## config.mk

```make
export PLATFORM = asap7
export DESIGN_NAME = cskip_a32
export DESIGN_NICKNAME = d
export VERILOG_FILES = /design/src/rtl/cskip_a32_pkg.sv /design/src/rtl/cskip_a32_block.sv /design/src/rtl/cskip_a32.sv
export SDC_FILE = /design/constraint.sdc
export NUM_CORES = 1
export LEC_CHECK = 0
export BUFFER_PORTS_ARGS = -buffer_cell BUFx4_ASAP7_75t_R
export CORE_ASPECT_RATIO = 1.5
export CORE_MARGIN = 1.2
export CORE_UTILIZATION = 32
export CORNER = TC
export DETAILED_ROUTE_END_ITERATION = 10
export SLEW_MARGIN = 20
export SYNTH_ARGS = -nofsm -noshare
export SYNTH_HDL_FRONTEND = slang
export SYNTH_SLANG_ARGS = --single-unit
```

## constraint.sdc

```tcl
# times in ps, capacitances in fF
create_clock -name clk -period 1500 [get_ports clk]
set_clock_uncertainty 15 [all_clocks]
set_input_delay 225 -clock clk [delete_from_list [all_inputs] [get_ports clk]]
set_output_delay 225 -clock clk [all_outputs]
set_load 3 [all_outputs]
```

## src/rtl/cskip_a32_pkg.sv

```systemverilog
// Shared constants for the 32-bit carry-skip adder cskip_a32.
// Holds the datapath widths, the default skip-block width and the derived
// block count used by the top level and the testbench.
package cskip_a32_pkg;

  localparam int DATA_W          = 32;
  localparam int SUM_W           = 33;
  localparam int BLOCK_W_DEFAULT = 4;

  // Number of skip blocks needed to cover the datapath for a block width.
  function automatic int num_blocks(input int bw);
    return DATA_W / bw;
  endfunction

  localparam int NUM_BLOCKS = num_blocks(BLOCK_W_DEFAULT);

endpackage : cskip_a32_pkg

```

## src/rtl/cskip_a32_block.sv

```systemverilog
// cskip_block: one W-bit ripple-carry block with a carry-skip mux.
// When every bit position propagates, the incoming carry bypasses the
// ripple chain and drives cout directly.
module cskip_block
  import cskip_a32_pkg::*;
#(
  parameter int W = BLOCK_W_DEFAULT
) (
  input  logic [W-1:0] a,
  input  logic [W-1:0] b,
  input  logic         cin,
  output logic [W-1:0] s,
  output logic         cout
);

  logic c_ripple;
  logic p_grp;

  // Ripple the carry through the block and build the group propagate term.
  always_comb begin
    c_ripple = cin;
    p_grp    = 1'b1;
    s        = '0;
    for (int i = 0; i < W; i++) begin
      s[i]     = a[i] ^ b[i] ^ c_ripple;
      c_ripple = (a[i] & b[i]) | (c_ripple & (a[i] ^ b[i]));
      p_grp    = p_grp & (a[i] ^ b[i]);
    end
  end

  // Skip mux: a fully propagating block forwards its carry-in unchanged.
  assign cout = p_grp ? cin : c_ripple;

endmodule : cskip_block

```

## src/rtl/cskip_a32.sv

```systemverilog
// cskip_a32: registered 32-bit signed carry-skip adder producing a 33-bit
// exact sum, one result per cycle.
// Optional build macro: CSKIP_A32_IN_REG_EN registers A, B and in_valid in
// front of the adder (latency 2 instead of 1). BLOCK_W must divide 32
// (2, 4 or 8).
module cskip_a32
  import cskip_a32_pkg::*;
#(
  parameter int BLOCK_W = BLOCK_W_DEFAULT
) (
  input  logic                     clk,
  input  logic                     rst_n,
  input  logic                     in_valid,
  input  logic signed [DATA_W-1:0] A,
  input  logic signed [DATA_W-1:0] B,
  output logic                     out_valid,
  output logic signed [SUM_W-1:0]  SUM
);

  localparam int NBLK = num_blocks(BLOCK_W);

  logic [DATA_W-1:0] add_a;
  logic [DATA_W-1:0] add_b;
  logic              add_vld;
  logic [DATA_W-1:0] sum_lo;
  logic              c32;
  logic [SUM_W-1:0]  sum_d;
  logic [SUM_W-1:0]  sum_q;
  logic              out_valid_q;

`ifdef CSKIP_A32_IN_REG_EN
  logic [DATA_W-1:0] a_q;
  logic [DATA_W-1:0] b_q;
  logic              vld_q;

  // Input stage: capture the operand pair; reset clears it so nothing stale
  // reaches the adder after reset.
  always_ff @(posedge clk) begin
    if (!rst_n) begin
      a_q   <= '0;
      b_q   <= '0;
      vld_q <= 1'b0;
    end else begin
      a_q   <= A;
      b_q   <= B;
      vld_q <= in_valid;
    end
  end

  assign add_a   = a_q;
  assign add_b   = b_q;
  assign add_vld = vld_q;
`else
  assign add_a   = A;
  assign add_b   = B;
  assign add_vld = in_valid;
`endif

  // Chain of skip blocks; block 0 has no carry-in, each later block takes
  // the carry-out of its predecessor.
  for (genvar gi = 0; gi < NBLK; gi++) begin : gen_blk
    logic blk_cin;
    logic blk_cout;

    if (gi == 0) begin : gen_first
      assign blk_cin = 1'b0;
    end else begin : gen_rest
      assign blk_cin = gen_blk[gi-1].blk_cout;
    end

    cskip_block #(
      .W(BLOCK_W)
    ) u_blk (
      .a   (add_a[gi*BLOCK_W +: BLOCK_W]),
      .b   (add_b[gi*BLOCK_W +: BLOCK_W]),
      .cin (blk_cin),
      .s   (sum_lo[gi*BLOCK_W +: BLOCK_W]),
      .cout(blk_cout)
    );
  end

  assign c32 = gen_blk[NBLK-1].blk_cout;

  // The 33rd bit is the true sign of the sign-extended sum, so no overflow
  // is possible.
  assign sum_d = {add_a[DATA_W-1] ^ add_b[DATA_W-1] ^ c32, sum_lo};

  // Output register: load on a valid pair, otherwise hold the last result.
  always_ff @(posedge clk) begin
    if (!rst_n) begin
      sum_q       <= '0;
      out_valid_q <= 1'b0;
    end else begin
      out_valid_q <= add_vld;
      if (add_vld) begin
        sum_q <= sum_d;
      end
    end
  end

  assign SUM       = sum_q;
  assign out_valid = out_valid_q;

endmodule : cskip_a32

```

# ---- Word-level counts from Yosys, hierarchy flattened
# Cells that the tools add are included.
dict set report op_classes {
  muxes 8
  bitwise_logic 182
}
# operator count
set op_table {}
lappend op_table {{$and A1 B1 Y1} 87}
lappend op_table {{$xor A1 B1 Y1} 64}
lappend op_table {{$or A1 B1 Y1} 31}
lappend op_table {{$mux W1} 8}
dict set report totals {
  word_cells 192
  out_inout_bits 34
  regBits 34
  input_bits 67
}

# ---- Depth between registers and ports, before layout
# Gate-level depths: netlist of run 1.
dict set report depth {
  depth_word 72
  ltp_mapped 64
  depth_no_buf 64
}

# ---- Hierarchy
# Synthesis of run 1 repeated with hierarchy kept, for this count alone.
dict set report unflattened {
  hier_cells 249
  area_unflattened_um2 31.478
}
# module instances area_per_inst_um2 seq_area_each_um2 cells_each
set by_module_without_submodules {}
lappend by_module_without_submodules {cskip_a32 1 20.281 9.914 153}
lappend by_module_without_submodules {cskip_block 8 1.400 0.000 12}

# ---- Worst setup path before layout of run 1
# No wires, ideal clock.
dict set report synth_timing {
  path_type {input to register}
  start {input port A[0]}
  end {register sum_q[31] (netlist: SUM[31])}
  arrival_ps 1481.2
  path_stages 64
  t_required_ps 1464.9
  setup_slack_ps -16.4
  setup_time_ps 20.1
  path_cell_list {AND2x4 > FAx1 > INVx1 > FAx1 > INVx1 > FAx1 > INVx1 > FAx1 > INVx1 > FAx1 > INVx1 > FAx1 > INVx1 > FAx1 > INVx1 > FAx1 > INVx1 > FAx1 > [28 not listed] > INVx1 > FAx1 > INVx1 > FAx1 > INVx1 > FAx1 > INVx1 > FAx1 > INVx1 > FAx1 > INVx1 > FAx1 > INVx1 > FAx1 > FAx1 > INVx1 > NAND2x1 > OA211x2}
}
dict set report synth_between {
  elab_chain_len 69
  elab_cells_between_ends 73
  cone_classes {mux: 7; bitwise: 66}
}
# item line_no
set synth_rtl {}
lappend synth_rtl {{from (decl)} cskip_a32.sv:14} ;# input logic signed [DATA_W-1:0] A,
lappend synth_rtl {{$and A1 B1 Y1 (2 in a row)} cskip_a32_block.sv:26} ;# c_ripple = (a[i] & b[i]) | (c_ripple & (a[i] ^ b[i]));
lappend synth_rtl {{$or A1 B1 Y1} cskip_a32_block.sv:26}
lappend synth_rtl {{$and A1 B1 Y1} cskip_a32_block.sv:26}
lappend synth_rtl {{$or A1 B1 Y1} cskip_a32_block.sv:26}
lappend synth_rtl {{$and A1 B1 Y1} cskip_a32_block.sv:26}
lappend synth_rtl {{$or A1 B1 Y1} cskip_a32_block.sv:26}
lappend synth_rtl {{$mux W1 *} cskip_a32_block.sv:32} ;# assign cout = p_grp ? cin : c_ripple;
lappend synth_rtl {{$and A1 B1 Y1} cskip_a32_block.sv:26}
lappend synth_rtl {{[53 not listed]} -}
lappend synth_rtl {{$and A1 B1 Y1 *} cskip_a32_block.sv:26}
lappend synth_rtl {{$or A1 B1 Y1 *} cskip_a32_block.sv:26}
lappend synth_rtl {{$and A1 B1 Y1 *} cskip_a32_block.sv:26}
lappend synth_rtl {{$or A1 B1 Y1 *} cskip_a32_block.sv:26}
lappend synth_rtl {{$and A1 B1 Y1 *} cskip_a32_block.sv:26}
lappend synth_rtl {{$or A1 B1 Y1 *} cskip_a32_block.sv:26}
lappend synth_rtl {{$xor A1 B1 Y1 *} cskip_a32_block.sv:25} ;# s[i] = a[i] ^ b[i] ^ c_ripple;
lappend synth_rtl {{net gen_blk[7].u_blk.s[3]} cskip_a32_block.sv:12} ;# output logic [W-1:0] s,
lappend synth_rtl {{to (signal assigned)} cskip_a32.sv:96} ;# sum_q <= sum_d;
lappend synth_rtl {{to (decl)} cskip_a32.sv:28} ;# logic [SUM_W-1:0] sum_q;
# Mark *: on every way through the listed nets, which the timed path passes. The rest lies on a longest branch.
# A chain may end at the register's enable or synchronous reset.

# ---- Worst setup path in the final report of run 1
# Same ends and word-level chain as after synthesis.

==> results by group, run 1 <==
Outcome
  – Status: finished with violations
  – Violated checks: negative setup slack

Setup path
  – Critical path's top delay family: adder cells
  – Maximum fanout along the worst path: 2
  – Critical path's most frequent cell: FAx1
  – Startpoint types: input pin
  – CP max-delay cell: FAx1
  – Crit. Startpoint: A[0]
  – WS Path Type: input pin to flip-flop
  – CP max stage delay: between 40 and 50 ps
  – Worst Setup End Kind: flip-flop
  – CP bufs+invs: 31
  – Worst Path Arrival: about 1600 ps
  – RR Startpoint: SUM[30]
  – Critical Path RT: roughly 1500 ps

Power
  – Pleak: roughly 0.032 uW
  – Power, Total: 79.5 uW
  – PwrDens: 1980 nW/um^2
  – Peak supply drop: between 0.5 and 0.6 mV

CTS
  – CTS Buf Count: 5
  – Clock Sinks: 34
  – Root Buffer: BUFx4
  – Worst-Skew Late Latency: around 55 ps
  – CTS HTree Levels: 2
  – Hold buffer count at CTS: 0
  – TritonCTS clock tree: done
  – Reg clk slew, reported paths: approximately 21 ps
  – Post-CTS setup buffer count: 0
  – CTS max path bufs: 2

Timing
  – Minimum clock period: approximately 1500 ps
  – Max Clk Rate: ~660 MHz
  – Slew HR: between 50% and 60%
  – Period Utilization, post-route: 102%
  – Slew Viols, Final: 0
  – Hold Vio Cnt, Final: 0
  – RSZ-0062 raised after global routing: true
  – Least-Margin Pin Slew: roughly 150 ps
  – Total negative slack: -25.3 ps
  – Final setup vio count: 1
  – Hold WS: about 60 ps
  – Final setup margin: -25.3 ps

Route
  – Routed vias: a little under 2,000
  – DRT Pass-1 Iters: 2
  – Iter 0 DRT Violations: 24
  – Drt wl/cell: 1.46 microns
  – WL M2: 180 microns
  – Drc violations: 0
  – Routed vias/inst: ~5.0
  – Antenna Violating Nets Remaining: 0
  – M4 WL: 74 microns
  – DR WL M3: 268 microns
  – Drt total wl: between 500 and 600 microns

Synth
  – YS warnings: 1
  – Yosys top cell area share: between 30 and 40%
  – Leading post-synthesis cells by instance count: 64 x INVx1, 34 x DFFHQNx1, 33 x OA211x2
  – Cell taking the most area after synthesis: DFFHQNx1
  – Sequential fraction of the synthesis area: 36.1%
  – FF+latch count, synth: 34
  – Syn Area/Cell: between 0.1 and 0.15 sq um
  – Area contributors post-synth: DFFHQNx1 36%, FAx1 23%, OA211x2 14%
  – Netlist cell types: 12
  – Cell Area, Synth: between 20 and 30 sq um
  – Synth async-reset ratio: 0%
  – Predominant post-synthesis flop cell: DFFHQNx1
  – Syn Inst Count: 208
  – Most frequent cell after synthesis: INVx1
  – Syn_nets: 306

Floorplan
  – Total number of placement rows: 41
  – I/O pins: around 100
  – Die H: 13.7 microns
  – Initial Util: 33.0%
  – Die W: 9.96 microns
  – Core Region: just over 80 sq um
  – Die area: 137 sq um

Run
  – MaxCap Viol Count: 0

Global route
  – First-pass GRT wire length: approximately 960 microns
  – Gr usage total: under 10%
  – GRT Residual Overflow: 0
  – Vias in the first global route: 2,110
  – Largest net degree at the start of global routing: between 60 and 70

Cells and area
  – Final design utilization: between 40% and 50%
  – Nets: roughly 410
  – Fill cell count: approximately 450
  – Post-Layout Cell Count: between 300 and 400
  – Footprint of the multi-input gates: between 10 and 15 sq um
  – Fraction of layout cells with a size suffix above 1: 47.2%
  – Area delta synth->final: 46.0%
  – Reg area: about 9.9 sq um
  – Antenna Cells: 0

Hold path
  – Hold path start: SUM[7]
  – Min-delay worst type: flip-flop to flip-flop

Placement
  – I/O Buffers: 100
  – Gpl congestion: approximately 0.53
  – Dpl cells: about 380
  – HPWL Detailed: approximately 470 microns
## where the power goes
part	switching, uW	internal (uW)	total, uW
Combinational	13.8	15.4	29.2
Sequential	0.697	30.0	30.7
Clock	8.96	10.7	19.6
Total	23.4	56.0	79.5
## flip-flops by register name, summed over array words and instances (netlist names)
signal     count
SUM           33
out_valid      1
## logic make-up (layout without fill, tap and decap cells)
logic type      Yosys count  after routing  synth area share, %
flops                    34             34                 36.1
compound gates           34             34                 14.4
simple gates             35             35                 11.4
buf+inv                  74            175                 15.0
fa+ha+maj                31             31                 23.0
## cell usage in the layout (no fill, tap or decap), drive strengths merged
master    n
NAND2    32
INV      64
OAI21     1
BUF     111
FA       31
NOR2      1
OA211    33
AND2      2
DFFHQN   34
## worst paths after layout
check | end | slack (ps) | depth (start not counted)
worst max-delay path | SUM[31] | -25 | 65
worst min-delay path | SUM[7] | 60 | 2
worst max register to register | SUM[30] | 1384 | 2
worst min register to register | SUM[7] | 60 | 2
## tightest hold or removal path, delay by kind of cell, from the launching register on
kind	cells	cell delay, ps
buffers and inverters	1	9
AO/OA/AOI/OAI	1	30
flip-flops	1	50
## cell type report
| class | instances | area share (%) |
|---|---|---|
| inverter | 64 | 6.98 |
| clock buffer | 8 | 2.25 |
| sequential | 34 | 24.7 |
| tap | 82 | 5.96 |
| multi-input combinational | 100 | 33.5 |
| timing repair buffer | 103 | 26.6 |
## timing repair
| item | 4_1_cts | 5_1_grt |
|---|---|---|
| pin swaps | 1 | 1 |
| gates resized for setup | 5 | 0 |
| setup endpoints to repair | 3 | 5 |
## per-stage QoR
| stage | cell area (sq um) | worst slack [ps] |
|---|---|---|
| detailed placement | 39.0 | -112 |
| CTS | 40.1 | -43.7 |
| global route | 40.1 | -132 |
| floorplan | 27.5 | -16.4 |
| global placement | 39.0 | -98.8 |
| finish | 40.1 | -25.3 |
## routing by layer
metal | vias up | GRT usage [%] | share of wire (%)
M7 | - | 0 | 0
M6 | 0 | 0 | 0
M5 | 0 | 3.19 | 8.1
M4 | 47 | 3.69 | 13
M3 | 123 | 10.1 | 47
M2 | 1024 | 10.3 | 32
M1 | 754 | - | -
Power figures use the tool's default switching activity.
==> run 2, diff against run 1 <==
--- a/config.mk
+++ b/config.mk
@@ -11,6 +11,7 @@
 export CORE_UTILIZATION = 32
 export CORNER = TC
 export DETAILED_ROUTE_END_ITERATION = 10
+export REMOVE_ABC_BUFFERS = 1
 export SLEW_MARGIN = 20
 export SYNTH_ARGS = -nofsm -noshare
 export SYNTH_HDL_FRONTEND = slang
==> results by group, run 2 (synthesized netlist as in run 1, its figures left out) <==
CTS
  – Clock Sinks: 34
  – Reg clk slew, reported paths: ~22 ps
  – TritonCTS clock tree: done
  – Root Buffer: BUFx4
  – CTS max path bufs: 2
  – Hold buffer count at CTS: 0
  – CTS HTree Levels: 2
  – CTS Buf Count: 5
  – Worst-Skew Late Latency: ~54 ps

Floorplan
  – Die area: 137 sq um
  – Total number of placement rows: 41
  – Core Region: around 83 sq um
  – I/O pins: 101
  – Die H: roughly 14 microns
  – Die W: about 10 microns
  – Initial Util: around a third

Timing
  – Minimum clock period: around 1500 ps
  – Final setup vio count: 1
  – Slew HR: a little under 50%
  – Max Clk Rate: 655 MHz
  – Period Utilization, post-route: 102%
  – RSZ-0062 raised after global routing: true
  – Hold Vio Cnt, Final: 0
  – Least-Margin Pin Slew: approximately 160 ps
  – Final setup margin: -27.5 ps
  – Slew Viols, Final: 0
  – Hold WS: between 60 and 70 ps
  – Total negative slack: -27.5 ps

Route
  – Antenna Violating Nets Remaining: 0
  – Drt wl/cell: 1.42 microns
  – Routed vias/inst: around 5.0
  – DRT Pass-1 Iters: 4
  – Iter 0 DRT Violations: 19
  – Routed vias: approximately 2,000
  – Drc violations: 0
  – Drt total wl: 554 microns

Setup path
  – Startpoint types: input pin
  – Worst Setup End Kind: flip-flop
  – WS Path Type: input pin to flip-flop
  – RR Startpoint: SUM[16]
  – Reg-to-reg slack, setup: approximately 1400 ps
  – Reg2reg end: SUM[16]
  – Maximum fanout along the worst path: 2
  – CP max stage delay: between 50 and 60 ps
  – CP max-delay cell: FAx1
  – Worst Path Arrival: approximately 1600 ps
  – Critical Path RT: between 1500 and 2000 ps
  – FF-to-FF path depth: 2
  – Critical path's most frequent cell: FAx1

Placement
  – Place WS: -112 ps
  – I/O Buffers: 100
  – Gpl congestion: 0.516
  – HPWL Detailed: 457 microns

Run
  – MaxCap Viol Count: 0

Outcome
  – Status: finished with violations
  – Violated checks: negative setup slack

Global route
  – Gr usage total: between 5 and 6%
  – Vias in the first global route: 2,179
  – Largest net degree at the start of global routing: ~70
  – First-pass GRT wire length: 961 microns
  – GRT Residual Overflow: 0

Hold path
  – Worst hold endpoint: SUM[30]
  – Hold path cells: 2
  – Hold path start: SUM[30]
  – Min-delay worst type: flip-flop to flip-flop

Cells and area
  – Final design utilization: between 40% and 50%
  – Commonest non-fill, non-tap cell in the layout: BUFx4
  – Fraction of layout cells with a size suffix above 1: between 40% and 50%
  – Number of flip-flops in the largest register: 33
  – Nets: 406
  – Commonest cells after routing, fill and taps aside: 103 x BUFx4, 64 x INVx1, 34 x DFFHQNx1
  – Area delta synth->final: 46.0%
  – Antenna Cells: 0

Power
  – Peak supply drop: roughly 0.48 mV
  – PwrDens: roughly 2000 nW/um^2
  – Power, Total: a little under 80 uW
  – Pleak: 0.0317 uW
==> run 2: critical path: cells and delay by family <==
kind | cells | cell delay [ps]
fa+ha+maj | 31 | 734
buf+inv | 31 | 529
compound gates | 1 | 40
simple gates | 2 | 28
==> run 2: worst max-delay path by stage <==
stage	from	to	slack, ps	depth (start not counted)
CTS	A[0]	SUM[31]	-42	65
detailed placement	A[0]	SUM[31]	-112	65
global route	A[0]	SUM[31]	-138	65
finish	A[0]	SUM[31]	-27	65
floorplan	A[0]	SUM[31]	-16	64
global placement	A[0]	SUM[31]	-104	65
==> run 2: what timing repair did <==
action | 4_1_cts | 5_1_grt
pin swaps | 1 | 1
gates resized for setup | 5 | 0
cloned | 0 | 0
setup buffers | 1 | 0
endpoints found under the setup margin | 3 | 4
==> run 2: cell type report <==
type                       count  area [sq um]
clock buffer                   8         0.904
fill                         461          43.0
inverter                      64          2.80
multi-input combinational    100          13.4
sequential                    34          9.91
tap                           82          2.39
timing repair buffer         103          10.7
==> run 2: layer usage <==
metal | track usage (%) | wire length (microns)
M4 | 2.92 | 64
M5 | 3.40 | 55
M7 | 0 | 0
M3 | 10.1 | 256
M6 | 0 | 0
M2 | 10.2 | 178
==> run 2: report_power, final <==
group / total [uW] / internal (uW) / leakage (uW) / switching [uW]
registers: 30.7 / 30.0 / 0.00773 / 0.690
clock network: 19.3 / 10.7 / 0.00111 / 8.66
logic: 29.1 / 15.4 / 0.0229 / 13.7
==> run 2: stage by stage <==
step	std cells	cell area, sq um
after global placement	382	38.9
after detailed placement	382	38.9
after global routing	391	40.1
final	391	40.1
after CTS	391	40.1
after floorplan	198	26.1
==> run 3, diff against run 2 <==
--- a/config.mk
+++ b/config.mk
@@ -5,6 +5,7 @@
 export SDC_FILE = /design/constraint.sdc
 export NUM_CORES = 1
 export LEC_CHECK = 0
+export ABC_AREA = 1
 export BUFFER_PORTS_ARGS = -buffer_cell BUFx4_ASAP7_75t_R
 export CORE_ASPECT_RATIO = 1.5
 export CORE_MARGIN = 1.2
==> results by group, run 3 <==
Floorplan
  – Die W: roughly 10 microns
  – Initial Util: 33.5%
  – Total number of placement rows: between 40 and 50
  – I/O pins: approximately 100
  – Core Region: 87.6 sq um
  – Die H: between 10 and 15 microns
  – Die area: roughly 140 sq um

Synth
  – Cell Area, Synth: 29.3 sq um
  – Predominant post-synthesis flop cell: DFFHQNx1
  – Synthesized-area fraction occupied by adder cells: roughly 22%
  – Post-synthesis xor/xnor area fraction: less than 1%
  – Synth async-reset ratio: 0%
  – Netlist cell types: 10
  – YS warnings: 1
  – Cell taking the most area after synthesis: DFFHQNx1
  – Syn Area/Cell: around 0.14 sq um
  – Syn Inst Count: 210
  – Area contributors post-synth: DFFHQNx1 34%, FAx1 22%, AOI21x1 13%
  – Simple-gate share of the synthesized area: less than 1%
  – Complex-gate fraction of the synthesized area: roughly a quarter
  – Most frequent cell after synthesis: INVx1
  – Sequential fraction of the synthesis area: between 30 and 40%
  – Main combinational cell family by area after synthesis: compound AO/OA/AOI/OAI gates
  – Leading post-synthesis cells by instance count: 64 x INVx1, 34 x DFFHQNx1, 33 x AOI21x1, 33 x OAI21x1, 31 x FAx1
  – FF+latch count, synth: 34
  – Yosys top cell area share: between 30% and 40%

CTS
  – CTS max path bufs: 2
  – Worst-Skew Late Latency: about 54 ps
  – Reg clk slew, reported paths: between 20 and 25 ps
  – Clock Sinks: 34
  – Root Buffer: BUFx4
  – CTS HTree Levels: 2
  – CTS Buf Count: 5
  – TritonCTS clock tree: done

Cells and area
  – Antenna Cells: 0
  – Post-Layout Cell Count: around 390
  – Nets: between 400 and 500
  – Fraction of layout cells with a size suffix above 1: about 37%
  – Number of flip-flops in the largest register: 33
  – Commonest cells after routing, fill and taps aside: 103 x BUFx4, 64 x INVx1, 34 x DFFHQNx1
  – Commonest non-fill, non-tap cell in the layout: BUFx4
  – Final design utilization: roughly 47%
  – Area delta synth->final: 40.1%

Setup path
  – FF-to-FF path depth: 3
  – Crit. Startpoint: A[0]
  – Worst Setup End Kind: flip-flop
  – CP max stage delay: approximately 48 ps
  – Critical path's top delay family: adder cells
  – CP bufs+invs: 31
  – RR Startpoint: SUM[13]
  – Reg-to-reg slack, setup: approximately 1400 ps
  – Critical path's most frequent cell: FAx1
  – WS Path Type: input pin to flip-flop
  – Startpoint types: input pin
  – Worst Path Arrival: between 1500 and 2000 ps
  – Maximum fanout along the worst path: 2
  – Reg2reg end: SUM[13]
  – CP max-delay cell: FAx1
  – Critical Path Stages: 64
  – Critical Path RT: ~1500 ps
  – Crit path capture: SUM[31]

Hold path
  – Min-delay worst type: flip-flop to flip-flop
  – Hold path cells: 3

Route
  – WL M2: about 190 microns
  – Routed vias: roughly 2,000
  – Routed vias/inst: between 5 and 6
  – Antenna Violating Nets Remaining: 0
  – M4 WL: between 50 and 60 microns
  – Iter 0 DRT Violations: 31
  – Drt total wl: between 500 and 600 microns
  – DRT Pass-1 Iters: 2
  – Drc violations: 0
  – Drt wl/cell: 1.52 microns
  – DR WL M3: ~280 microns

Power
  – Power, Total: between 80 and 90 uW
  – Peak supply drop: roughly 0.51 mV
  – Pleak: roughly 0.031 uW
  – PwrDens: 1950 nW/um^2

Placement
  – I/O Buffers: 100
  – HPWL Detailed: between 400 and 500 microns
  – Dpl cells: 384
  – Gpl congestion: ~0.52

Global route
  – Vias in the first global route: 2,112
  – Largest net degree at the start of global routing: 68
  – GRT Residual Overflow: 0
  – First-pass GRT wire length: approximately 950 microns
  – Gr usage total: ~5.4%

Timing
  – Final setup margin: -4.56 ps
  – Least-Margin Pin Slew: 242 ps
  – Total negative slack: -4.56 ps
  – Final setup vio count: 1
  – Slew HR: ~24%
  – Period Utilization, post-route: 100%
  – Max Clk Rate: 665 MHz
  – RSZ-0062 raised after global routing: true
  – Slew Viols, Final: 0
  – Minimum clock period: ~1500 ps
  – Hold WS: 51.9 ps
  – Hold Vio Cnt, Final: 0

Outcome
  – Violated checks: negative setup slack
  – Status: finished with violations

Run
  – MaxCap Viol Count: 0
-- run 3: layout make-up --
type,instances,area (sq um)
multi-input combinational,100,14.4
clock buffer,8,0.904
sequential,34,9.91
fill,487,46.5
timing repair buffer,102,10.6
tap,84,2.45
inverter,64,2.80
-- run 3: cells by family after synthesis --
kind of cell             after synthesis
XOR/XNOR                               1
flip-flops                            34
AND/OR/NAND/NOR                        2
adder cells (fa/ha/maj)               31
AO/OA/AOI/OAI                         66
buffers and inverters                 76
-- run 3: worst min-delay path: cells and delay by family, from the launching register on --
kind / cells / cell delay [ps]
buffers and inverters: 1 / 11
DFF: 1 / 50
AOI/OAI and AO/OA: 2 / 21
-- run 3: worst min path at each step --
stage             from  endpoint  slack (ps)
3_3_place_gp   SUM[26]   SUM[26]          52
2_1_floorplan   SUM[0]    SUM[0]          60
3_5_place_dp   SUM[25]   SUM[25]          53
5_1_grt        SUM[26]   SUM[26]          54
4_1_cts        SUM[25]   SUM[25]          53
6_report       SUM[25]   SUM[25]          52
-- run 3: metrics by stage --
step	setup WS (ps)	area [sq um]
after floorplan	6.25	27.1
after global placement	-101	39.9
after detailed placement	-97.5	39.9
after CTS	-29.7	41.1
after global routing	-107	41.1
final	-4.56	41.1
-- run 3: repair_timing --
item / CTS / global route
setup buffers: 0 / 0
hold buffers: 0 / 0
pin swaps: 0 / 0
endpoints found under the setup margin: 3 / 4
cloned: 0 / 0
gates resized for setup: 6 / 0
endpoints found under the hold margin: 0 / 0
-- run 3: power by group --
part | switching (uW) | total [uW] | internal [uW]
Sequential | 0.676 | 30.7 | 30.0
Clock | 9.25 | 19.9 | 10.7
Combinational | 15.3 | 29.4 | 14.1
-- run 3: routing by layer --
metal  track usage (%)  share of wire (%)
M7                   0                  0
M2                9.21                 32
M4                2.61                8.8
M5                4.06                 11
M6                   0                  0
M3                10.6                 47
